This design was run with modified .lib files in place of the original ASAP7 PDK's. Gate delays, capacitances and power were changed (see the excerpt below), so these are not the results of the original ASAP7. The PDK's .lef, .gds and wire RC files are unchanged.

===== config.mk =====
export PLATFORM = asap7
export DESIGN_NAME = uart_rx_flat
export DESIGN_NICKNAME = d
export VERILOG_FILES = /design/src/rtl/uart_pkg.sv /design/src/rtl/uart_rx_if.sv /design/src/rtl/uart_rx_sync.sv /design/src/rtl/uart_rx.sv /design/src/flat_wrapper.sv
export SDC_FILE = /design/constraint.sdc
export NUM_CORES = 1
export LEC_CHECK = 0
export BC_NLDM_LIB_FILES = /design/modified/asap7sc7p5t_AO_RVT_FF_nldm_211120.lib /design/modified/asap7sc7p5t_INVBUF_RVT_FF_nldm_220122.lib /design/modified/asap7sc7p5t_OA_RVT_FF_nldm_211120.lib /design/modified/asap7sc7p5t_SIMPLE_RVT_FF_nldm_211120.lib /design/modified/asap7sc7p5t_SEQ_RVT_FF_nldm_220123.lib
export BUFFER_PORTS_ARGS = -buffer_cell BUFx3_ASAP7_75t_R
export CORE_ASPECT_RATIO = 0.6
export CORE_UTILIZATION = 54
export CORNER = BC
export DETAILED_ROUTE_END_ITERATION = 8
export GPL_TIMING_DRIVEN = 1
export PLACE_DENSITY_LB_ADDON = 0.3
export SYNTH_ARGS = -nofsm -noshare
export SYNTH_HDL_FRONTEND = slang
export SYNTH_SLANG_ARGS = --single-unit

===== constraint.sdc =====
# times in ps, capacitances in fF
create_clock -name clk -period 280 [get_ports clk]
set_input_delay 56 -clock clk [delete_from_list [all_inputs] [get_ports clk]]
set_output_delay 56 -clock clk [all_outputs]
set_load 1 [all_outputs]

===== src/rtl/uart_pkg.sv =====
// Shared UART definitions: receiver FSM state encoding and frame geometry.
package uart_pkg;

  localparam int UART_DATA_BITS  = 8;
  localparam int UART_FRAME_BITS = 10;

  typedef enum logic [2:0] {
    IDLE      = 3'd0,
    START     = 3'd1,
    DATA      = 3'd2,
    STOP      = 3'd3,
    WAIT_IDLE = 3'd4
  } rx_state_e;

endpackage


===== src/rtl/uart_rx_if.sv =====
// Receiver-side bundle: oversample tick and serial line in, assembled word and status out.
interface uart_rx_if #(
  parameter int NBYTES = 1
);
  logic                  rx_en;
  logic                  RxD;
  logic [NBYTES*8-1:0]   rx_data;
  logic                  rx_valid;
  logic                  rx_busy;
  logic                  frame_err;

  modport master (
    input  rx_en,
    input  RxD,
    output rx_data,
    output rx_valid,
    output rx_busy,
    output frame_err
  );

  modport slave (
    output rx_en,
    output RxD,
    input  rx_data,
    input  rx_valid,
    input  rx_busy,
    input  frame_err
  );
endinterface


===== src/rtl/uart_rx_sync.sv =====
// Two-flop synchronizer for the asynchronous RxD pin; resets to the idle (high) level.
module uart_rx_sync (
  input  logic clk,
  input  logic rst_n,
  input  logic d,
  output logic q
);
  logic meta_r;
  logic q_r;

  // Metastability filter stages, preset to the line idle level.
  always_ff @(posedge clk) begin
    if (!rst_n) begin
      meta_r <= 1'b1;
      q_r    <= 1'b1;
    end else begin
      meta_r <= d;
      q_r    <= meta_r;
    end
  end

  assign q = q_r;
endmodule


===== src/rtl/uart_rx.sv =====
// 8N1 UART receiver: oversampled start/data/stop recovery, assembling NBYTES characters per word.
module uart_rx
  import uart_pkg::*;
#(
  parameter int NBYTES     = 1,
  parameter int OVERSAMPLE = 16
) (
  input  logic clk,
  input  logic rst_n,
  uart_rx_if.master rx
);
  localparam int TW = $clog2(OVERSAMPLE);
  localparam int BW = (NBYTES > 1) ? $clog2(NBYTES) : 1;
  localparam logic [TW-1:0] TICK_MID  = TW'(OVERSAMPLE / 2 - 1);
  localparam logic [TW-1:0] TICK_LAST = TW'(OVERSAMPLE - 1);
  localparam logic [BW-1:0] BYTE_LAST = BW'(NBYTES - 1);
  localparam logic [2:0]    BIT_LAST  = 3'(UART_DATA_BITS - 1);

  logic                rxd_s;
  rx_state_e           state_r;
  logic [TW-1:0]       tick_cnt_r;
  logic [2:0]          bit_cnt_r;
  logic [BW-1:0]       byte_cnt_r;
  logic [7:0]          shift_r;
  logic [NBYTES*8-1:0] staging_r;
  logic [NBYTES*8-1:0] word_s;
  logic [NBYTES*8-1:0] rx_data_r;
  logic                rx_valid_r;
  logic                rx_busy_r;
  logic                frame_err_r;

  uart_rx_sync u_sync (
    .clk   (clk),
    .rst_n (rst_n),
    .d     (rx.RxD),
    .q     (rxd_s)
  );

  // Completed word: earlier characters from staging, the final one straight from the shifter.
  always_comb begin
    word_s = staging_r;
    word_s[(NBYTES-1)*8 +: 8] = shift_r;
  end

  // Receive FSM with its counters, datapath and registered outputs.
  always_ff @(posedge clk) begin
    if (!rst_n) begin
      state_r     <= IDLE;
      tick_cnt_r  <= '0;
      bit_cnt_r   <= 3'd0;
      byte_cnt_r  <= '0;
      shift_r     <= 8'h00;
      staging_r   <= '0;
      rx_data_r   <= '0;
      rx_valid_r  <= 1'b0;
      rx_busy_r   <= 1'b0;
      frame_err_r <= 1'b0;
    end else begin
      rx_valid_r  <= 1'b0;
      frame_err_r <= 1'b0;
      if (rx.rx_en) begin
        case (state_r)
          IDLE: begin
            if (!rxd_s) begin
              state_r    <= START;
              tick_cnt_r <= '0;
              rx_busy_r  <= 1'b1;
            end
          end
          START: begin
            if (tick_cnt_r == TICK_MID) begin
              tick_cnt_r <= '0;
              if (rxd_s) begin
                // Start bit did not survive to mid-bit: treat as line noise.
                state_r   <= IDLE;
                rx_busy_r <= 1'b0;
              end else begin
                state_r   <= DATA;
                bit_cnt_r <= 3'd0;
              end
            end else begin
              tick_cnt_r <= tick_cnt_r + TW'(1);
            end
          end
          DATA: begin
            if (tick_cnt_r == TICK_LAST) begin
              tick_cnt_r         <= '0;
              shift_r[bit_cnt_r] <= rxd_s;
              if (bit_cnt_r == BIT_LAST) begin
                bit_cnt_r <= 3'd0;
                state_r   <= STOP;
              end else begin
                bit_cnt_r <= bit_cnt_r + 3'd1;
              end
            end else begin
              tick_cnt_r <= tick_cnt_r + TW'(1);
            end
          end
          STOP: begin
            if (tick_cnt_r == TICK_LAST) begin
              tick_cnt_r <= '0;
              if (rxd_s) begin
                state_r   <= IDLE;
                rx_busy_r <= 1'b0;
                if (byte_cnt_r == BYTE_LAST) begin
                  rx_data_r  <= word_s;
                  rx_valid_r <= 1'b1;
                  byte_cnt_r <= '0;
                  staging_r  <= '0;
                end else begin
                  for (int k = 0; k < NBYTES; k++) begin
                    if (byte_cnt_r == BW'(k)) begin
                      staging_r[k*8 +: 8] <= shift_r;
                    end
                  end
                  byte_cnt_r <= byte_cnt_r + BW'(1);
                end
              end else begin
                // Bad stop bit drops the whole partial word; a break must clear before re-arming.
                frame_err_r <= 1'b1;
                byte_cnt_r  <= '0;
                staging_r   <= '0;
                state_r     <= WAIT_IDLE;
              end
            end else begin
              tick_cnt_r <= tick_cnt_r + TW'(1);
            end
          end
          WAIT_IDLE: begin
            if (rxd_s) begin
              state_r   <= IDLE;
              rx_busy_r <= 1'b0;
            end
          end
          default: begin
            state_r    <= IDLE;
            tick_cnt_r <= '0;
            bit_cnt_r  <= 3'd0;
            byte_cnt_r <= '0;
            rx_busy_r  <= 1'b0;
          end
        endcase
      end
    end
  end

  assign rx.rx_data   = rx_data_r;
  assign rx.rx_valid  = rx_valid_r;
  assign rx.rx_busy   = rx_busy_r;
  assign rx.frame_err = frame_err_r;
endmodule

===== src/flat_wrapper.sv =====
// flat-port wrapper written by rule: the top's interface ports become plain ports
module uart_rx_flat import uart_pkg::*;
#(
  parameter int NBYTES     = 1,
  parameter int OVERSAMPLE = 16
)
  (clk, rst_n, rx_rx_en, rx_RxD, rx_rx_data, rx_rx_valid, rx_rx_busy, rx_frame_err);
  uart_rx_if #(.NBYTES(NBYTES)) rx_i ();
  input  logic clk;
  input  logic rst_n;
  input wire logic [$bits(rx_i.rx_en)-1:0] rx_rx_en;
  input wire logic [$bits(rx_i.RxD)-1:0] rx_RxD;
  output wire logic [$bits(rx_i.rx_data)-1:0] rx_rx_data;
  output wire logic [$bits(rx_i.rx_valid)-1:0] rx_rx_valid;
  output wire logic [$bits(rx_i.rx_busy)-1:0] rx_rx_busy;
  output wire logic [$bits(rx_i.frame_err)-1:0] rx_frame_err;
  assign rx_i.rx_en = rx_rx_en;
  assign rx_i.RxD = rx_RxD;
  assign rx_rx_data = rx_i.rx_data;
  assign rx_rx_valid = rx_i.rx_valid;
  assign rx_rx_busy = rx_i.rx_busy;
  assign rx_frame_err = rx_i.frame_err;
  uart_rx #(.NBYTES(NBYTES), .OVERSAMPLE(OVERSAMPLE)) u_core (.clk(clk), .rst_n(rst_n), .rx(rx_i));
endmodule

===== asap7_excerpts/config.mk =====
# Some lines of asap7/config.mk
# A value set with ?= is a default, which the design's own settings replace.
export DONT_USE_CELLS          = *x1p*_ASAP7* *xp*_ASAP7*
export DONT_USE_CELLS          += SDF* ICG*
export PLACE_DENSITY ?= 0.60
export MIN_ROUTING_LAYER       ?= M2
export MIN_CLK_ROUTING_LAYER   ?= M4
export MAX_ROUTING_LAYER       ?= M7

===== asap7_excerpts/tech.lef =====
# Some lines of asap7/lef/asap7_tech_1x_201209.lef
LAYER M2
  TYPE ROUTING ;
  DIRECTION HORIZONTAL ;
  WIDTH 0.018 ;
  PITCH 0.045 0.036 ;
END M2
LAYER M3
  TYPE ROUTING ;
  DIRECTION VERTICAL ;
  PITCH 0.036 ;
  WIDTH 0.018 ;
END M3
LAYER M4
  TYPE ROUTING ;
  DIRECTION HORIZONTAL ;
  PITCH 0.048 ;
  WIDTH 0.024 ;
END M4
LAYER M5
  TYPE ROUTING ;
  DIRECTION VERTICAL ;
  PITCH 0.048 ;
  WIDTH 0.024 ;
END M5
LAYER M6
  TYPE ROUTING ;
  DIRECTION HORIZONTAL ;
  PITCH 0.064 ;
  WIDTH 0.032 ;
END M6
LAYER M7
  TYPE ROUTING ;
  DIRECTION VERTICAL ;
  PITCH 0.064 ;
  WIDTH 0.032 ;
  TYPE ROUTING ;
  DIRECTION VERTICAL ;
END M7
# Some lines of asap7/lef/asap7sc7p5t_28_R_1x_220121a.lef
SITE asap7sc7p5t
  CLASS CORE ;
  SIZE 0.054 BY 0.270 ;
END asap7sc7p5t

===== asap7_excerpts/setRC.tcl =====
# Some lines of asap7/setRC.tcl
# Resistance in kohm and capacitance in fF, per um of wire. Final timing uses extracted values instead.
set_layer_rc -layer M2 -resistance 4.62311E-02 -capacitance 1.84542E-01
set_layer_rc -layer M3 -resistance 3.63251E-02 -capacitance 1.53955E-01
set_layer_rc -layer M4 -resistance 2.03083E-02 -capacitance 1.89434E-01
set_layer_rc -layer M5 -resistance 1.93005E-02 -capacitance 1.71593E-01
set_layer_rc -layer M6 -resistance 1.18619E-02 -capacitance 1.76146E-01
set_layer_rc -layer M7 -resistance 1.25311E-02 -capacitance 1.47030E-01
set_wire_rc -signal -resistance 3.23151E-02 -capacitance 1.73323E-01
set_wire_rc -clock -resistance 5.13971E-02 -capacitance 1.44549E-01

===== asap7_excerpts/modified/cells.lib =====
/* Modified .lib (not the original ASAP7 values) */
/* Excerpt of the modified library that the flow read. Cells: for some kinds of gate, the type with
   the most total area after synthesis of run 1. Some cells of the worst setup path after layout of
   run 1 are included. Some of that path's arcs have their delay table, with only the index points
   near the path's slews and loads. Where several tables fit an arc's edges, the slowest sets its
   delay; tables that set no delay on this path are left out. The other tables are samples, cut to
   their first index points. All files have the units and conditions of the first. Other cells,
   attributes and tables are omitted. */
/* /design/modified/asap7sc7p5t_AO_RVT_FF_nldm_211120.lib (modified) */
library (asap7sc7p5t_AO_RVT_FF_nldm_211120) {
  delay_model : table_lookup;
  capacitive_load_unit (1,ff);
  leakage_power_unit : "1pW";
  time_unit : "1ps";
  voltage_unit : "1V";
  nom_voltage : 0.77;
  lu_table_template (delay_template_7x7_x1) {
    variable_1 : input_net_transition;
    variable_2 : total_output_net_capacitance;
  }
  cell (AO21x1_ASAP7_75t_R) {
    area : 0.08748;
    leakage_power () {
      value : 104.979;
    }
    pin (Y) {
      direction : output;
      function : "(A1 * A2) + (B)";
      timing () {
        related_pin : "A1";
        timing_sense : positive_unate;
        timing_type : combinational;
        cell_rise (delay_template_7x7_x1) {
          index_1 ("5, 10");
          index_2 ("0.72, 1.44");
          values ( \
            "13.2899, 15.7416", \
            "14.2362, 16.6919" \
          );
        }
      }
    }
    pin (A1) {
      direction : input;
      capacitance : 0.496006;
    }
    pin (A2) {
      direction : input;
      capacitance : 0.507338;
    }
    pin (B) {
      direction : input;
      capacitance : 0.50757;
    }
  }
}
/* /design/modified/asap7sc7p5t_INVBUF_RVT_FF_nldm_220122.lib (modified) */
library (asap7sc7p5t_INVBUF_RVT_FF_nldm_211120) {
  lu_table_template (delay_template_7x7_x1) {
    variable_1 : input_net_transition;
    variable_2 : total_output_net_capacitance;
  }
  cell (BUFx6f_ASAP7_75t_R) {
    area : 0.1458;
    leakage_power () {
      value : 391.395;
    }
    pin (Y) {
      direction : output;
      function : "A";
      timing () {
        related_pin : "A";
        timing_sense : positive_unate;
        timing_type : combinational;
        cell_rise (delay_template_7x7_x1) {
          index_1 ("5, 10, 20");
          index_2 ("2.88, 5.76");
          values ( \
            "15.9868, 18.416", \
            "18.2399, 20.6568", \
            "21.8653, 24.3101" \
          );
        }
      }
    }
    pin (A) {
      direction : input;
      capacitance : 1.15985;
    }
  }
  cell (INVx1_ASAP7_75t_R) {
    area : 0.04374;
    leakage_power () {
      value : 78.2789;
    }
    pin (Y) {
      direction : output;
      function : "!A";
    }
    pin (A) {
      direction : input;
      capacitance : 0.670042;
    }
  }
  cell (INVx4_ASAP7_75t_R) {
    area : 0.08748;
    pin (Y) {
      direction : output;
      function : "!A";
      timing () {
        related_pin : "A";
        timing_sense : negative_unate;
        timing_type : combinational;
        cell_fall (delay_template_7x7_x1) {
          index_1 ("40, 80");
          index_2 ("2.88, 5.76");
          values ( \
            "16.3262, 23.2836", \
            "20.199, 29.3805" \
          );
        }
      }
    }
    pin (A) {
      direction : input;
      capacitance : 2.54143;
    }
  }
}
/* /design/modified/asap7sc7p5t_OA_RVT_FF_nldm_211120.lib (modified) */
library (asap7sc7p5t_OA_RVT_FF_nldm_211120) {
  lu_table_template (delay_template_7x7_x1) {
    variable_1 : input_net_transition;
    variable_2 : total_output_net_capacitance;
  }
  power_lut_template (power_template_7x7_x1) {
    variable_1 : input_transition_time;
    variable_2 : total_output_net_capacitance;
  }
  cell (OA211x2_ASAP7_75t_R) {
    area : 0.11664;
    leakage_power () {
      value : 193.371;
    }
    pin (Y) {
      direction : output;
      function : "(A1 * B * C) + (A2 * B * C)";
      timing () {
        related_pin : "B";
        timing_sense : positive_unate;
        timing_type : combinational;
        when : "(A1 * !A2 * C)";
        cell_rise (delay_template_7x7_x1) {
          index_1 ("10, 20, 40, 80");
          index_2 ("1.44, 2.88");
          values ( \
            "23.7353, 26.9816", \
            "26.148, 29.3948", \
            "29.923, 33.1975", \
            "35.2256, 38.6094" \
          );
        }
      }
      internal_power () {
        related_pin : "C";
        when : "(!A1 * A2 * B)";
        rise_power (power_template_7x7_x1) {
          index_1 ("5, 10");
          index_2 ("1.44, 2.88");
          values ( \
            "0.142704, 0.146434", \
            "0.141381, 0.144985" \
          );
        }
      }
    }
    pin (A1) {
      direction : input;
      capacitance : 0.470814;
    }
    pin (A2) {
      direction : input;
      capacitance : 0.496265;
    }
    pin (B) {
      direction : input;
      capacitance : 0.380205;
    }
    pin (C) {
      direction : input;
      capacitance : 0.389117;
    }
  }
}
/* /design/modified/asap7sc7p5t_SIMPLE_RVT_FF_nldm_211120.lib (modified) */
library (asap7sc7p5t_SIMPLE_RVT_FF_nldm_250407) {
  lu_table_template (delay_template_7x7) {
    variable_1 : input_net_transition;
    variable_2 : total_output_net_capacitance;
  }
  power_lut_template (power_template_7x7) {
    variable_1 : input_transition_time;
    variable_2 : total_output_net_capacitance;
  }
  cell (AND3x1_ASAP7_75t_R) {
    area : 0.08748;
    cell_leakage_power : 141.216;
    leakage_power () {
      value : 141.216;
    }
    pin (Y) {
      direction : output;
      function : "(A * B * C)";
      timing () {
        related_pin : "A";
        timing_sense : positive_unate;
        timing_type : combinational;
        cell_rise (delay_template_7x7) {
          index_1 ("5, 10");
          index_2 ("0.72, 1.44, 2.88");
          values ( \
            "25.9757, 30.1974, 37.4063", \
            "28.0466, 32.2448, 39.4425" \
          );
        }
      }
    }
    pin (A) {
      direction : input;
      capacitance : 0.666388;
    }
    pin (B) {
      direction : input;
      capacitance : 0.624696;
    }
    pin (C) {
      direction : input;
      capacitance : 0.658325;
    }
  }
  cell (NAND2x1_ASAP7_75t_R) {
    area : 0.08748;
    cell_leakage_power : 83.246;
    leakage_power () {
      value : 83.246;
    }
    pin (Y) {
      direction : output;
      function : "(!A) + (!B)";
      timing () {
        related_pin : "B";
        timing_sense : negative_unate;
        timing_type : combinational;
        cell_rise (delay_template_7x7) {
          index_1 ("80, 160");
          index_2 ("0.72, 1.44");
          values ( \
            "25.3669, 32.0662", \
            "35.9353, 44.5544" \
          );
        }
      }
      internal_power () {
        related_pin : "B";
        rise_power (power_template_7x7) {
          index_1 ("5, 10");
          index_2 ("0.72, 1.44");
          values ( \
            "0.264172, 0.288825", \
            "0.24094, 0.26233" \
          );
        }
      }
    }
    pin (A) {
      direction : input;
      capacitance : 0.863184;
    }
    pin (B) {
      direction : input;
      capacitance : 0.86444;
    }
  }
  cell (NOR2x1_ASAP7_75t_R) {
    area : 0.08748;
    cell_leakage_power : 54.13;
    leakage_power () {
      value : 54.13;
    }
    pin (Y) {
      direction : output;
      function : "(!A * !B)";
      timing () {
        related_pin : "A";
        timing_sense : negative_unate;
        timing_type : combinational;
        cell_rise (delay_template_7x7) {
          index_1 ("5, 10, 20");
          index_2 ("0.72, 1.44, 2.88");
          values ( \
            "10.228, 13.0756, 18.6453", \
            "12.0652, 15.0037, 20.6012", \
            "14.432, 17.9356, 24.1553" \
          );
        }
      }
    }
    pin (A) {
      direction : input;
      capacitance : 1.26375;
    }
    pin (B) {
      direction : input;
      capacitance : 1.28086;
    }
  }
  cell (OR3x1_ASAP7_75t_R) {
    area : 0.08748;
    pin (Y) {
      direction : output;
      function : "(A) + (B) + (C)";
      timing () {
        related_pin : "C";
        timing_sense : positive_unate;
        timing_type : combinational;
        cell_fall (delay_template_7x7) {
          index_1 ("10, 20");
          index_2 ("11.52, 23.04, 46.08");
          values ( \
            "52.4001, 81.2644, 138.743", \
            "54.2495, 83.0912, 140.58" \
          );
        }
      }
    }
    pin (A) {
      direction : input;
      capacitance : 0.614473;
    }
    pin (B) {
      direction : input;
      capacitance : 0.576396;
    }
    pin (C) {
      direction : input;
      capacitance : 0.607492;
    }
  }
  cell (OR4x1_ASAP7_75t_R) {
    area : 0.10206;
    cell_leakage_power : 99.0206;
    leakage_power () {
      value : 99.0206;
    }
    pin (Y) {
      direction : output;
      function : "(A) + (B) + (C) + (D)";
    }
    pin (A) {
      direction : input;
      capacitance : 0.617514;
    }
    pin (B) {
      direction : input;
      capacitance : 0.576826;
    }
    pin (C) {
      direction : input;
      capacitance : 0.575594;
    }
    pin (D) {
      direction : input;
      capacitance : 0.592616;
    }
  }
  cell (XNOR2x2_ASAP7_75t_R) {
    area : 0.16038;
    cell_leakage_power : 213.024;
    leakage_power () {
      value : 213.024;
    }
    pin (Y) {
      direction : output;
      function : "(A * B) + (!A * !B)";
      timing () {
        related_pin : "A";
        timing_sense : non_unate;
        timing_type : combinational;
        cell_rise (delay_template_7x7) {
          index_1 ("5, 10, 20");
          index_2 ("1.44, 2.88");
          values ( \
            "23.4309, 25.9931", \
            "24.7365, 27.3048", \
            "27.0216, 29.5866" \
          );
        }
      }
    }
    pin (A) {
      direction : input;
      capacitance : 0.833325;
    }
    pin (B) {
      direction : input;
      capacitance : 0.781042;
    }
  }
}
/* /design/modified/asap7sc7p5t_SEQ_RVT_FF_nldm_220123.lib (modified) */
library (asap7sc7p5t_SEQ_RVT_FF_nldm_220123) {
  lu_table_template (delay_template_7x7) {
    variable_1 : input_net_transition;
    variable_2 : total_output_net_capacitance;
  }
  power_lut_template (passive_power_template_7x1) {
    variable_1 : input_transition_time;
  }
  cell (DFFHQNx1_ASAP7_75t_R) {
    area : 0.2916;
    leakage_power () {
      value : 180.838;
    }
    pin (QN) {
      direction : output;
      function : "IQN";
      timing () {
        related_pin : "CLK";
        timing_sense : non_unate;
        timing_type : rising_edge;
        cell_rise (delay_template_7x7) {
          index_1 ("20, 40");
          index_2 ("2.88, 5.76, 11.52");
          values ( \
            "67.2058, 80.3359, 103.314", \
            "72.5482, 85.6767, 108.654" \
          );
        }
      }
    }
    pin (CLK) {
      direction : input;
      capacitance : 0.568991;
      internal_power () {
        when : "(!D * !QN)";
        fall_power (passive_power_template_7x1) {
          index_1 ("5, 10, 20");
          values ( \
            "0.423364, 0.419947, 0.416905" \
          );
        }
      }
    }
    pin (D) {
      direction : input;
      capacitance : 0.677272;
    }
    ff (IQN,IQNN) {
      clocked_on : "CLK";
      next_state : "!D";
    }
  }
}

Results with the modified .lib:
## Word level (Yosys, flattened, before mapping)

Index checks and enable logic that the tools add are counted.

| storage, ports and cells | value |
|---|---|
| logic and storage cells | 81 |
| input port bits | 4 |
| register bits after elaboration | 32 |
| output and inout bits | 11 |

| cells by class | value |
|---|---|
| bitwise operators | 5 |
| magnitude comparators | 2 |
| eq/ne operators | 14 |
| muxes and demuxes | 32 |
| reductions and logical operators | 14 |
| add/subtract/negate cells | 3 |

Operators with widths:

| kind | count |
|---|---|
| 3-bit two-way mux | 11 |
| 5-bit AND reduction | 4 |
| 4-bit one-hot mux with 4 select lines | 1 |
| 3-bit one-hot mux with 5 select lines | 1 |
| 4-bit two-way mux | 3 |
| 1-bit two-way mux | 10 |
| 3-bit one-hot mux with 3 select lines | 1 |
| 3-bit AND reduction | 3 |
| 8-bit bitwise mux | 1 |
| 2-bit by 1-bit != test with 1-bit output (second input constant) | 4 |
| 7-bit AND reduction | 1 |
| 3-bit by 2-bit equality test with 1-bit output (second input constant) | 2 |
| 3-bit equality test (second input constant) | 2 |
| 2-bit != test (second input constant) | 3 |
| 1-bit NOT | 5 |
| 1-bit one-hot mux with 5 select lines | 1 |
| 4-bit by 1-bit adder with 4-bit output (second input constant) | 1 |
| 4-bit by 3-bit equality test with 1-bit output (second input constant) | 1 |
| 4-bit equality test (second input constant) | 1 |
| 3-bit by 4-bit less-than comparator with 1-bit output (second input constant) | 1 |
| 4-bit AND reduction | 1 |
| 4-bit OR reduction | 1 |
| 3-bit by 1-bit adder with 3-bit output (second input constant) | 1 |
| 1-bit demux with 3-bit select | 1 |
| 9 further kinds | 9 |

## Depth between registers and ports, before layout

Gate-level depths: netlist of run 1.

| depth | value |
|---|---|
| word-level depth | 5 |
| mapped depth | 9 |
| mapped depth without buffers | 5 |

## By module

From an unflattened synthesis of run 1, not the netlist that was laid out.

| unflattened totals | value |
|---|---|
| cells, all modules | 204 |
| area total of the unflattened synthesis | 24.480 sq um |

Modules (own cells, without submodules):

| module | sequential area each (sq um) | instances | area each (sq um) | cells an instance |
|---|---|---|---|---|
| uart_rx | 8.456 | 1 | 23.561 | 198 |
| uart_rx_sync | 0.583 | 1 | 0.919 | 6 |

## Worst setup path before layout of run 1

Ideal clock, no wire load.

| timing path | value |
|---|---|
| path type | reg2reg |
| from | register u_core.tick_cnt_r[0] |
| to | register u_core.shift_r[1] |
| clock period less this slack | 277.3 ps |
| stages on the path, launching flop included | 8 |
| setup slack | 2.7 ps |
| data required time | 258.4 ps |
| arrival | 255.7 ps |
| cells stage by stage | DFFHQNx1 OR4x2 OR5x1 BUFx6f OR4x1 NAND2x1 OA211x2 BUFx6f |

| on the way | value |
|---|---|
| longest elaborated chain between the ends | 2 |

Ends and longest elaborated chain:

| element | RTL line | RTL |
|---|---|---|
| start: declaration | uart_rx.sv:21 | `logic [TW-1:0] tick_cnt_r;` |
| start signal: assignment | uart_rx.sv:82 | `tick_cnt_r <= tick_cnt_r + TW'(1);` |
| start signal: assignment | uart_rx.sv:96 | `tick_cnt_r <= tick_cnt_r + TW'(1);` |
| start signal: assignment | uart_rx.sv:126 | `tick_cnt_r <= tick_cnt_r + TW'(1);` |
| 4-bit equality test | uart_rx.sv:86 | `if (tick_cnt_r == TICK_LAST) begin` |
| 3-bit AND reduction (no line) | -- |  |
| end signal: indexed assignment | uart_rx.sv:88 | `shift_r[bit_cnt_r] <= rxd_s;` |
| end: declaration | uart_rx.sv:24 | `logic [7:0] shift_r;` |

Every way passes these cells.
A chain may end at the register's enable or synchronous reset.

## Final worst setup path of run 1

| timing path | value |
|---|---|
| from | register u_core.state_r[2] |
| to | register u_core.rx_data_r[2] (netlist: u_core.rx.rx_data[2]) |

| on the way | value |
|---|---|
| longest elaborated chain between the ends | 2 |

Ends and longest elaborated chain:

| element | RTL line | RTL |
|---|---|---|
| start: declaration | uart_rx.sv:20 | `rx_state_e state_r;` |
| start signal: assignment | uart_rx.sv:48 | `state_r <= IDLE;` |
| start signal: assignment | uart_rx.sv:65 | `state_r <= START;` |
| start signal: assignment | uart_rx.sv:75 | `state_r <= IDLE;` |
| 3-bit by 2-bit equality test with 1-bit output | uart_rx.sv:62 | `case (state_r)` |
| 5-bit AND reduction (no line) | -- |  |
| end signal: assignment | uart_rx.sv:106 | `rx_data_r <= word_s;` |
| end: declaration | uart_rx.sv:27 | `logic [NBYTES*8-1:0] rx_data_r;` |

Every way passes these cells.

## Use of the excerpt's cells after synthesis of run 1

Cells by type:

| library cell | count | area of all instances (sq um) |
|---|---|---|
| DFFHQNx1 | 31 | 9.040 |
| OA211x2 | 19 | 2.216 |
| NAND2x1 | 23 | 2.012 |
| BUFx6f | 11 | 1.604 |
| INVx1 | 30 | 1.312 |
| OR4x1 | 8 | 0.816 |
| AND3x1 | 9 | 0.787 |
| AO21x1 | 9 | 0.787 |
| NOR2x1 | 4 | 0.350 |
| OR3x1 | 4 | 0.350 |
| XNOR2x2 | 2 | 0.321 |
| INVx4 | 1 | 0.087 |
| types not in the excerpt (23) | 59 | 6.167 |
| all cells | 210 | 25.850 |

## Cell delays on the worst setup path of the routed design of run 1

With extracted wires. A load is pins plus wire; the timer also models wire resistance, so a delay can differ from the table's value at that load.

| start of the path | value |
|---|---|
| path type | reg2reg |
| clock arrival at the launching flip-flop | 54.2 ps |

Arc by arc:

| library cell | arc | edge in and out | wire delay to the input (ps) | input transition (ps) | load (fF) | arc delay (ps) |
|---|---|---|---|---|---|---|
| DFFHQNx1 | CLK -> QN | rise -> rise | 0.0 | 32.8 | 5.94 | 84.2 |
| INVx4 | A -> Y | rise -> fall | 0.5 | 63.3 | 4.34 | 22.4 |
| OR4x1 | D -> Y | fall -> fall | 0.9 | 32.6 | 0.88 | 32.3 |
| OR3x1 | C -> Y | fall -> fall | 0.1 | 12.5 | 14.76 | 59.4 |
| NAND2x1 | B -> Y | fall -> rise | 2.1 | 88.3 | 0.61 | 25.4 |
| OA211x2 | B -> Y | rise -> rise | 0.0 | 27.5 | 0.91 | 26.3 |

| at the end point | value |
|---|---|
| arrival | 308.0 ps |
| data required time | 321.6 ps |
| setup slack | 13.6 ps |

Results with the modified .lib:
==> flow_summary.yaml, run 1 <==
logic_synthesis:
  synth_area_leader_cell: "DFFHQNx1"
  yosysWarningCount: 1
  synth_fp_nets: 214
  syn_area_um2: 25.9
  async_flop_share: 0
  synth_comb_area_leader: "simple AND/OR/NAND/NOR gates"
  yosysMostFrequentCell: "DFFHQNx1"
  syn_avg_cell_area_um2: 0.123
  synth_fa_ha_area_frac: 0
  synth-xor-area-share: 0.0186
  synthCells: 210
  ys_ff_latch: 31
  synth-seq-area-share: 0.350
  yosysTopAreaCellShare: 0.350
  synthTopCellsByCount: "DFFHQNx1 (31), INVx1 (30), NAND2x1 (23), OA211x2 (19), BUFx2 (15)"
  synth_flop_cell: "DFFHQNx1"
  synth-simple-area-share: 0.242
  synthTopCellsByArea: "DFFHQNx1 (35%), OA211x2 (8.6%), NAND2x1 (7.8%)"
  synth_cell_type_count: 35
  synth_compound_area_frac: 0.200
final_layout:
  fin_nets: 213
  multi_input_area_um2: 11.9
  regArea_um2: 9.04
  antenna_cells: 0
  area_delta_synth_final_pct: 2.26
  fill_cells: 239
  drive_gt1_frac: 0.352
routing:
  vias: 1716
  wirelength_um: 417
  drt-vias-per-instance: 6.92
  drc: 0
  ant_nets: 0
  firstDrtPassIters: 3
  wl_m2_um: 181
  drt-initial-drc-count: 81
  wl_m4_um: 49
  wl_per_cell_um: 1.68
  wl_m3_um: 174
floorplanning:
  start_util: 0.569
  dieWidth_um: 10.9
  dieArea_um2: 80.4
  coreArea_um2: 45.4
  boundaryPins: 15
  rows: 19
  die_y_um: 7.36
timing:
  report.final.hold_viol_count: 0
  period_needed_ps: 266
  tightest_slew_ps: 102
  fin_crit_sh: 0.951
  rsz0062_at_grt: "no"
  setup_viol: 0
  slew_headroom: 0.680
  setup_ws_ps: 13.6
  max_freq_mhz: 3750
  finClkSkew_ps: 4.40
  slew_violations: 0
  final.setup.tns_ps: 0
clocking:
  cts_resized: 0
  cts.clk_slew.worst_paths_ps: 33
  postCtsSetupBuffers: 0
  ctsHoldBuffers: 0
  insertion_delay_ps: 55
  cts_made_buffers: 5
  cts_tree: "built"
  h-tree-depth: 2
  cts_sinks: 31
  cts_root_buf: "BUFx2"
  clock_path_buffers: 2
setup_path:
  cp_cell_sequence: "INVx4 -> OR4x1 -> OR3x1 -> NAND2x1 -> OA211x2"
  startpoint: "u_core.state_r[2]"
  cp.required_ps: 322
  critPathArrivalTime_ps: 308
  crit_type: "reg -> reg"
  crit_family: "simple AND/OR/NAND/NOR gates"
  crit_path_end_kind: "flip-flop"
  max_stage_delay_ps: 84
  reg2reg_from: "u_core.state_r[2]"
  cp_max_fo: 17
  cpMaxStageDelayCell: "DFFHQNx1"
  crit_buf_inv: 1
  start_kind: "flip-flop"
placed_design:
  port-buffer-count: 14
  dp_hpwl_um: 304
  gp_congestion: 0.540
  pre_cts_ws_ps: 18.7
worst_hold_path:
  hold_path.class: "in -> reg"
  worst_hold_startpoint: "rx_RxD"
pwr:
  peakVddDrop_mv: 2.86
  pwr_density_cell_mw_per_mm2: 9800
  leakage_uw: 0.0260
  power.total_uw: 259
grt:
  grt_pass1_vias: 1517
  overflow: 0
  track_usage: 0.0674
  grt_pass1_wl_um: 682
  grt_max_degree: 29
flow_run:
  drv_cap: 0
status:
  run_status: "finished, final reports clean"
final cells by class:
type / count / share of cell area
inverter: 32 / 0.0552
sequential: 31 / 0.342
multi-input combinational: 114 / 0.450
tap: 38 / 0.0419
clock buffer: 8 / 0.0281
timing repair buffer: 25 / 0.0827
per-stage QoR:
step | hold WS [ps] | instances | util | cell area, um^2
global route | 7.39 | 248 | 0.582 | 26.4
floorplan | 43.6 | 210 | - | 25.9
global placement | 44.2 | 240 | 0.565 | 25.7
finish | 11.0 | 248 | 0.582 | 26.4
detailed placement | 44.3 | 240 | 0.565 | 25.7
CTS | 10.4 | 248 | 0.582 | 26.4
cells in the final DEF (no fill, tap or decap), types with 3 or more instances in the layout:
cell / synthesis / routed
OR2x2: 3 / 3
BUFx2: 15 / 5
OR4x1: 8 / 8
AND3x1: 9 / 9
BUFx3: 4 / 26
AND2x2: 5 / 5
NAND2x1: 23 / 23
NOR2x1: 4 / 4
OR3x1: 4 / 4
AO21x1: 9 / 9
DFFHQNx1: 31 / 31
AOI21x1: 3 / 3
OA211x2: 19 / 19
AND5x1: 3 / 3
OA21x2: 3 / 3
OAI21x1: 4 / 4
INVx1: 30 / 30
worst paths after layout:
path,to,slack (ps),cells past startpoint
min reg2reg,u_core.u_sync.q,47,1
max reg2reg,u_core.rx.rx_data[2],14,5
min,u_core.u_sync.meta_r,11,2
max,u_core.rx.rx_data[2],14,5
state kept, by name, indices dropped and copies added (netlist names):
signal and cells:
u_core.bit_cnt_r 3, u_core.rx.frame_err 1, u_core.rx.rx_busy 1, u_core.rx.rx_data 8, u_core.rx.rx_valid 1, u_core.shift_r 8
u_core.state_r 3, u_core.tick_cnt_r 4, u_core.u_sync.meta_r 1, u_core.u_sync.q 1
where the power goes:
group / leakage (uW) / switching [uW] / internal, uW
Combinational: 0.0191 / 37.9 / 22.2
Clock: 0.000815 / 61.1 / 32.3
Sequential: 0.00606 / 4.76 / 101
worst reg2reg max path, stage by stage (launching register included):
cell      delay (ps)
DFFHQNx1          84
INVx4             23
OR4x1             33
OR3x1             60
NAND2x1           27
OA211x2           26
cells by family (layout without fill, tap and decap cells):
kind of cell           Yosys count  after routing
flip-flops                      31             31
AND/OR/NAND/NOR                 67             67
XOR/XNOR                         3              3
buffers and inverters           65             65
AO/OA/AOI/OAI                   44             44
layer usage:
metal  part of all wire  global-route usage
M6                    0                   0
M2                 0.43               0.167
M7                    0                   0
M4                 0.12              0.0282
M5                0.029              0.0231
M3                 0.42               0.112
(Power assumes the default switching activity.)
==> inputs of run 2 (changes only) <==
--- a/config.mk
+++ b/config.mk
@@ -8,11 +8,14 @@
 export BC_NLDM_LIB_FILES = /design/modified/asap7sc7p5t_AO_RVT_FF_nldm_211120.lib /design/modified/asap7sc7p5t_INVBUF_RVT_FF_nldm_220122.lib /design/modified/asap7sc7p5t_OA_RVT_FF_nldm_211120.lib /design/modified/asap7sc7p5t_SIMPLE_RVT_FF_nldm_211120.lib /design/modified/asap7sc7p5t_SEQ_RVT_FF_nldm_220123.lib
 export BUFFER_PORTS_ARGS = -buffer_cell BUFx3_ASAP7_75t_R
 export CORE_ASPECT_RATIO = 0.6
-export CORE_UTILIZATION = 54
+export CORE_UTILIZATION = 53
 export CORNER = BC
 export DETAILED_ROUTE_END_ITERATION = 8
 export GPL_TIMING_DRIVEN = 1
 export PLACE_DENSITY_LB_ADDON = 0.3
+export SETUP_SLACK_MARGIN = 40.0
 export SYNTH_ARGS = -nofsm -noshare
 export SYNTH_HDL_FRONTEND = slang
+export SYNTH_HIERARCHICAL = 1
+export SYNTH_MINIMUM_KEEP_SIZE = 0
 export SYNTH_SLANG_ARGS = --single-unit
Results with the modified .lib:
==> run 2 against run 1 <==
Against the previous run:
- synthesized area shrank 5.3%
- count of clock-buffer cells in the layout stayed put
- clock power fell by 2%
- power is 17% lower
- flip-flop and latch count unchanged
- design area grew 6.2%
- combinational power fell by 60%
- critical endpoint is now u_core/shift_r[3]
==> flow_summary.yaml, run 2 <==
timing:
  final.setup.tns_ps: 0
  period_needed_ps: 245
  setup_viol: 0
  finClkSkew_ps: 3.99
  rsz0062_at_grt: "yes"
  slew_headroom: 0.694
  hold_ws_ps: 14.2
  tightest_slew_ps: 97.9
  slew_violations: 0
  report.final.hold_viol_count: 0
  fin_crit_sh: 0.877
  max_freq_mhz: 4070
setup_path:
  cp.required_ps: 319
  cp_cell_sequence: "OR4x1 -> OR5x2 -> OR2x6 -> OAI21x1 -> AND3x1"
  reg2reg_slack_ps: 35
  start_kind: "flip-flop"
  critPathArrivalTime_ps: 284
  crit_path_end_kind: "flip-flop"
  max_stage_delay_ps: 63
  crit_type: "reg -> reg"
  cpMaxStageDelayCell: "DFFHQNx1"
  cp_max_fo: 6
pwr:
  pwr_density_cell_mw_per_mm2: 7650
  switchingPower_uw: 76.0
  p_sw_frac: 0.354
  peakVddDrop_mv: 2.25
  p_clk_frac: 0.428
  pwr-share-comb: 0.113
  leakage_uw: 0.0314
  seqPwrFrac: 0.458
  internal_power_uw: 139
floorplanning:
  start_util: 0.549
  dieWidth_um: 10.8
  rows: 19
  boundaryPins: 15
  coreArea_um2: 44.6
  dieArea_um2: 78.3
  die_y_um: 7.26
routing:
  drt-vias-per-instance: 7.04
  wl_per_cell_um: 1.70
  firstDrtPassIters: 2
  vias: 1866
  wirelength_um: 451
  drc: 0
  drt-initial-drc-count: 54
  ant_nets: 0
final_layout:
  fin_nets: 230
  area_delta_synth_final_pct: 14.7
  layout_common_cells: "BUFx3 (35), DFFHQNx1 (31), INVx1 (30)"
  drive_gt1_frac: 0.370
  mostFrequentLayoutCell: "BUFx3"
  antenna_cells: 0
  fin_cells: 265
placed_design:
  dp_cells: 242
  gp_congestion: 0.527
  port-buffer-count: 14
  dp_hpwl_um: 297
logic_synthesis:
  synth_fp_nets: 208
  yosysTopAreaCellShare: 0.369
  syn_area_um2: 24.5
  ys_ff_latch: 31
  synthTopCellsByCount: "INVx1 (32), DFFHQNx1 (31), NAND2x1 (17), OA211x2 (15)"
  synthCells: 204
  synth_area_leader_cell: "DFFHQNx1"
  yosysWarningCount: 34
  async_flop_share: 0
  synth-seq-area-share: 0.369
  syn_avg_cell_area_um2: 0.120
  synth_flop_cell: "DFFHQNx1"
  synth_cell_type_count: 27
  yosysMostFrequentCell: "INVx1"
  synthTopCellsByArea: "DFFHQNx1 (37%), OA211x2 (7.1%), NAND2x1 (6.1%)"
clocking:
  cts_tree: "built"
  cts_sinks: 31
  ctsHoldBuffers: 0
  insertion_delay_ps: 54
  cts.clk_slew.worst_paths_ps: 32
  h-tree-depth: 2
  clock_path_buffers: 2
  cts_root_buf: "BUFx2"
  cts_made_buffers: 5
grt:
  grt_max_degree: 31
  track_usage: 0.0753
  grt_pass1_wl_um: 746
  grt_pass1_vias: 1657
  overflow: 0
worst_hold_path:
  hold_path.class: "in -> reg"
flow_run:
  drv_cap: 0
status:
  run_status: "finished, final reports clean"
run 2: cell types whose count changed after synthesis, sizes merged, moves of 3 or more:
cell   before  now
OAI21       4    9
OA21        3    6
OA211      19   15
AND3        9   12
OR5         2    5
INV        32   35
NAND2      23   18
BUF        33   23
run 2: stage by stage:
stage               instance area, um^2  setup WS [ps]  power, uW  utilization
CTS                                27.5           37.9        214        0.616
detailed placement                 25.7           17.3        124        0.575
global placement                   25.7           21.2        124        0.575
finish                             28.1           34.5        215        0.629
global route                       28.1           29.0        222        0.629
floorplan                          24.8           5.34        120            -
run 2: layer usage:
| layer | GRT usage | wire length [um] | up-vias |
|---|---|---|---|
| M4 | 0.0302 | 59 | 17 |
| M6 | 0 | 0 | 0 |
| M3 | 0.138 | 208 | 147 |
| M5 | 0.0184 | 7 | 0 |
| M1 | - | - | 734 |
| M2 | 0.183 | 176 | 968 |
| M7 | 0 | 0 | - |
run 2: cells by family after synthesis:
family / synth area share
AOI/OAI and AO/OA: 0.206
buffers and inverters: 0.154
DFF: 0.369
and+or+nand+nor: 0.271
run 2: worst max-delay path: cells and delay by family (launching register included):
family	cells	cell delay (ps)
AND/OR/NAND/NOR	4	154
flip-flops	1	63
AO/OA/AOI/OAI	1	11
run 2: area by class of cell:
cell class / count / area, um^2
timing repair buffer: 38 / 3.56
sequential: 31 / 9.04
clock buffer: 8 / 0.744
fill: 221 / 16.5
tap: 38 / 1.11
inverter: 35 / 1.62
multi-input combinational: 115 / 12.0
run 2: final timing paths:
path | from | to | cells after the start
min | rx_RxD | u_core/u_sync/meta_r | 3
min reg2reg | u_core/u_sync/meta_r | u_core/u_sync/q | 1
max | u_core/tick_cnt_r[3] | u_core/shift_r[3] | 5
max reg2reg | u_core/tick_cnt_r[3] | u_core/shift_r[3] | 5
run 2: what timing repair did:
action	CTS	global route
resized for setup	5	3
hold endpoints to repair	0	0
setup buffers	9	6
endpoints found under the setup margin	23	21
pin swaps	5	6
run 2: power groups by stage:
stage                     combinational [uW]  clock (uW)  sequential [uW]
after detailed placement                22.3           0              102
after global routing                    25.2        98.5             98.5
final                                   24.3        91.9             98.4
after global placement                  21.9           0              102
after floorplan                         18.1           0              102
after CTS                               23.5        92.1             98.2
==> inputs of run 3 (changes only) <==
--- a/config.mk
+++ b/config.mk
@@ -11,7 +11,7 @@
 export CORE_UTILIZATION = 53
 export CORNER = BC
 export DETAILED_ROUTE_END_ITERATION = 8
-export GPL_TIMING_DRIVEN = 1
+export GPL_TIMING_DRIVEN = 0
 export PLACE_DENSITY_LB_ADDON = 0.3
 export SETUP_SLACK_MARGIN = 40.0
 export SYNTH_ARGS = -nofsm -noshare
Results with the modified .lib:
==> run 3 against run 2 <==
Against the previous run:
- fmax fell by 7.2%
- register-to-register slack got worse by 19 ps
- final cell count rose by 7.5%
- sequential share of layout area fell by 2.2 points
- die area unchanged
- via count up 4.8%
- flip-flop and latch count stayed put
- combinational power about the same
- clock skew fell by 0.13 ps
- power grew 0.73%
- first-iteration DRC count is 17% higher
- design area grew 7.3%
- critical endpoint is now u_core/rx.rx_data[6]
- largest power group unchanged
==> flow_summary.yaml, run 3 (synthesis gave the netlist of run 2 again) <==
placed_design:
  port-buffer-count: 13
  pre_cts_ws_ps: -8.36
  dp_cells: 255
  placed_cell_area_um2: 27.0
  gp_congestion: 0.524
  dp_hpwl_um: 303
final_layout:
  layout_common_cells: "BUFx3 (41), DFFHQNx1 (31), INVx1 (30)"
  post-route-util: 0.675
  antenna_cells: 0
  fin_nets: 250
  stdcell_area_um2: 30.1
  mostFrequentLayoutCell: "BUFx3"
  drive_gt1_frac: 0.417
  area_delta_synth_final_pct: 23.0
  fin_cells: 285
timing:
  slew_headroom: 0.748
  tightest_slew_ps: 80.5
  period_needed_ps: 265
  rsz0062_at_grt: "yes"
  slew_violations: 0
  fin_crit_sh: 0.945
  setup_ws_ps: 15.4
  setup_viol: 0
  finClkSkew_ps: 3.87
  report.final.hold_viol_count: 0
  max_freq_mhz: 3780
status:
  run_status: "finished, final reports clean"
routing:
  ant_nets: 0
  drt-initial-drc-count: 63
  firstDrtPassIters: 4
  wl_per_cell_um: 1.61
  drc: 0
  vias: 1956
  wirelength_um: 458
  drt-vias-per-instance: 6.86
clocking:
  ctsHoldBuffers: 0
  cts_made_buffers: 5
  insertion_delay_ps: 55
  clock_path_buffers: 2
  h-tree-depth: 2
  cts_sinks: 31
  cts_root_buf: "BUFx2"
  cts_tree: "built"
  cts.clk_slew.worst_paths_ps: 34
setup_path:
  start_kind: "flip-flop"
  cp_max_fo: 8
  cp.required_ps: 325
  crit_type: "reg -> reg"
  crit_path_end_kind: "flip-flop"
  critPathArrivalTime_ps: 310
worst_hold_path:
  hold_path.class: "in -> reg"
floorplanning:
  rows: 19
  boundaryPins: 15
  dieArea_um2: 78.3
  start_util: 0.549
  die_y_um: 7.26
  coreArea_um2: 44.6
  dieWidth_um: 10.8
pwr:
  pwr_density_cell_mw_per_mm2: 7180
  leakage_uw: 0.0360
  peakVddDrop_mv: 2.51
grt:
  overflow: 0
  grt_pass1_wl_um: 779
  grt_max_degree: 11
  track_usage: 0.0797
  grt_pass1_vias: 1724
flow_run:
  drv_cap: 0
[run 3: routing by layer]
| metal | part of all wire | global-route usage | wire length [um] | vias up |
|---|---|---|---|---|
| M1 | - | - | - | 774 |
| M2 | 0.44 | 0.207 | 200 | 1004 |
| M3 | 0.42 | 0.135 | 191 | 161 |
| M4 | 0.12 | 0.0286 | 56 | 17 |
| M5 | 0.020 | 0.0218 | 9 | 0 |
| M6 | 0 | 0 | 0 | 0 |
| M7 | 0 | 0 | 0 | - |
[run 3: cell type report]
cell class,instances,area (um^2)
Sequential cell,31,9.04
Clock buffer,8,0.744
Buffer,23,2.30
Fill cell,223,14.5
Inverter,35,1.63
Tap cell,38,1.11
Timing Repair Buffer,35,3.31
Multi-Input combinational cell,115,12.0
[run 3: timing repair]
| action | CTS | global route |
|---|---|---|
| setup endpoints to repair | 26 | 28 |
| pin swaps | 13 | 8 |
| gates cloned | 1 | 0 |
| setup buffers | 18 | 3 |
| resized for setup | 5 | 4 |
[run 3: power breakdown]
part	switching (uW)	internal, uW
Sequential	0.909	97.5
Clock	61.0	32.2
Combinational	15.6	8.82
Total	77.5	139
[run 3: path summary, 6_finish.rpt]
| path | from | to | slack, ps | cells past startpoint |
|---|---|---|---|---|
| min reg2reg | u_core/u_sync/meta_r | u_core/u_sync/q | 47 | 1 |
| min | rst_n | u_core/u_sync/meta_r | 5 | 2 |
| max reg2reg | u_core/tick_cnt_r[2] | u_core/rx.rx_data[6] | 15 | 8 |
| max | u_core/tick_cnt_r[2] | u_core/rx.rx_data[6] | 15 | 8 |
[run 3: critical path, stage by stage (launching register included)]
cell and delay (ps):
DFFHQNx1 63, OR4x1 38, OR4x1 28, OR3x1 25
BUFx6f 25, BUFx12f 23, NAND2x2 9, OA211x2 24
BUFx6f 17
[run 3: metrics by stage]
step	total power, uW	hold WS (ps)	TNS (ps)
2_1_floorplan	120	43.1	0
3_3_place_gp	124	43.7	-11.6
3_5_place_dp	124	45.3	-13.8
4_1_cts	216	3.67	0
5_1_grt	223	1.04	0
6_report	216	4.57	0
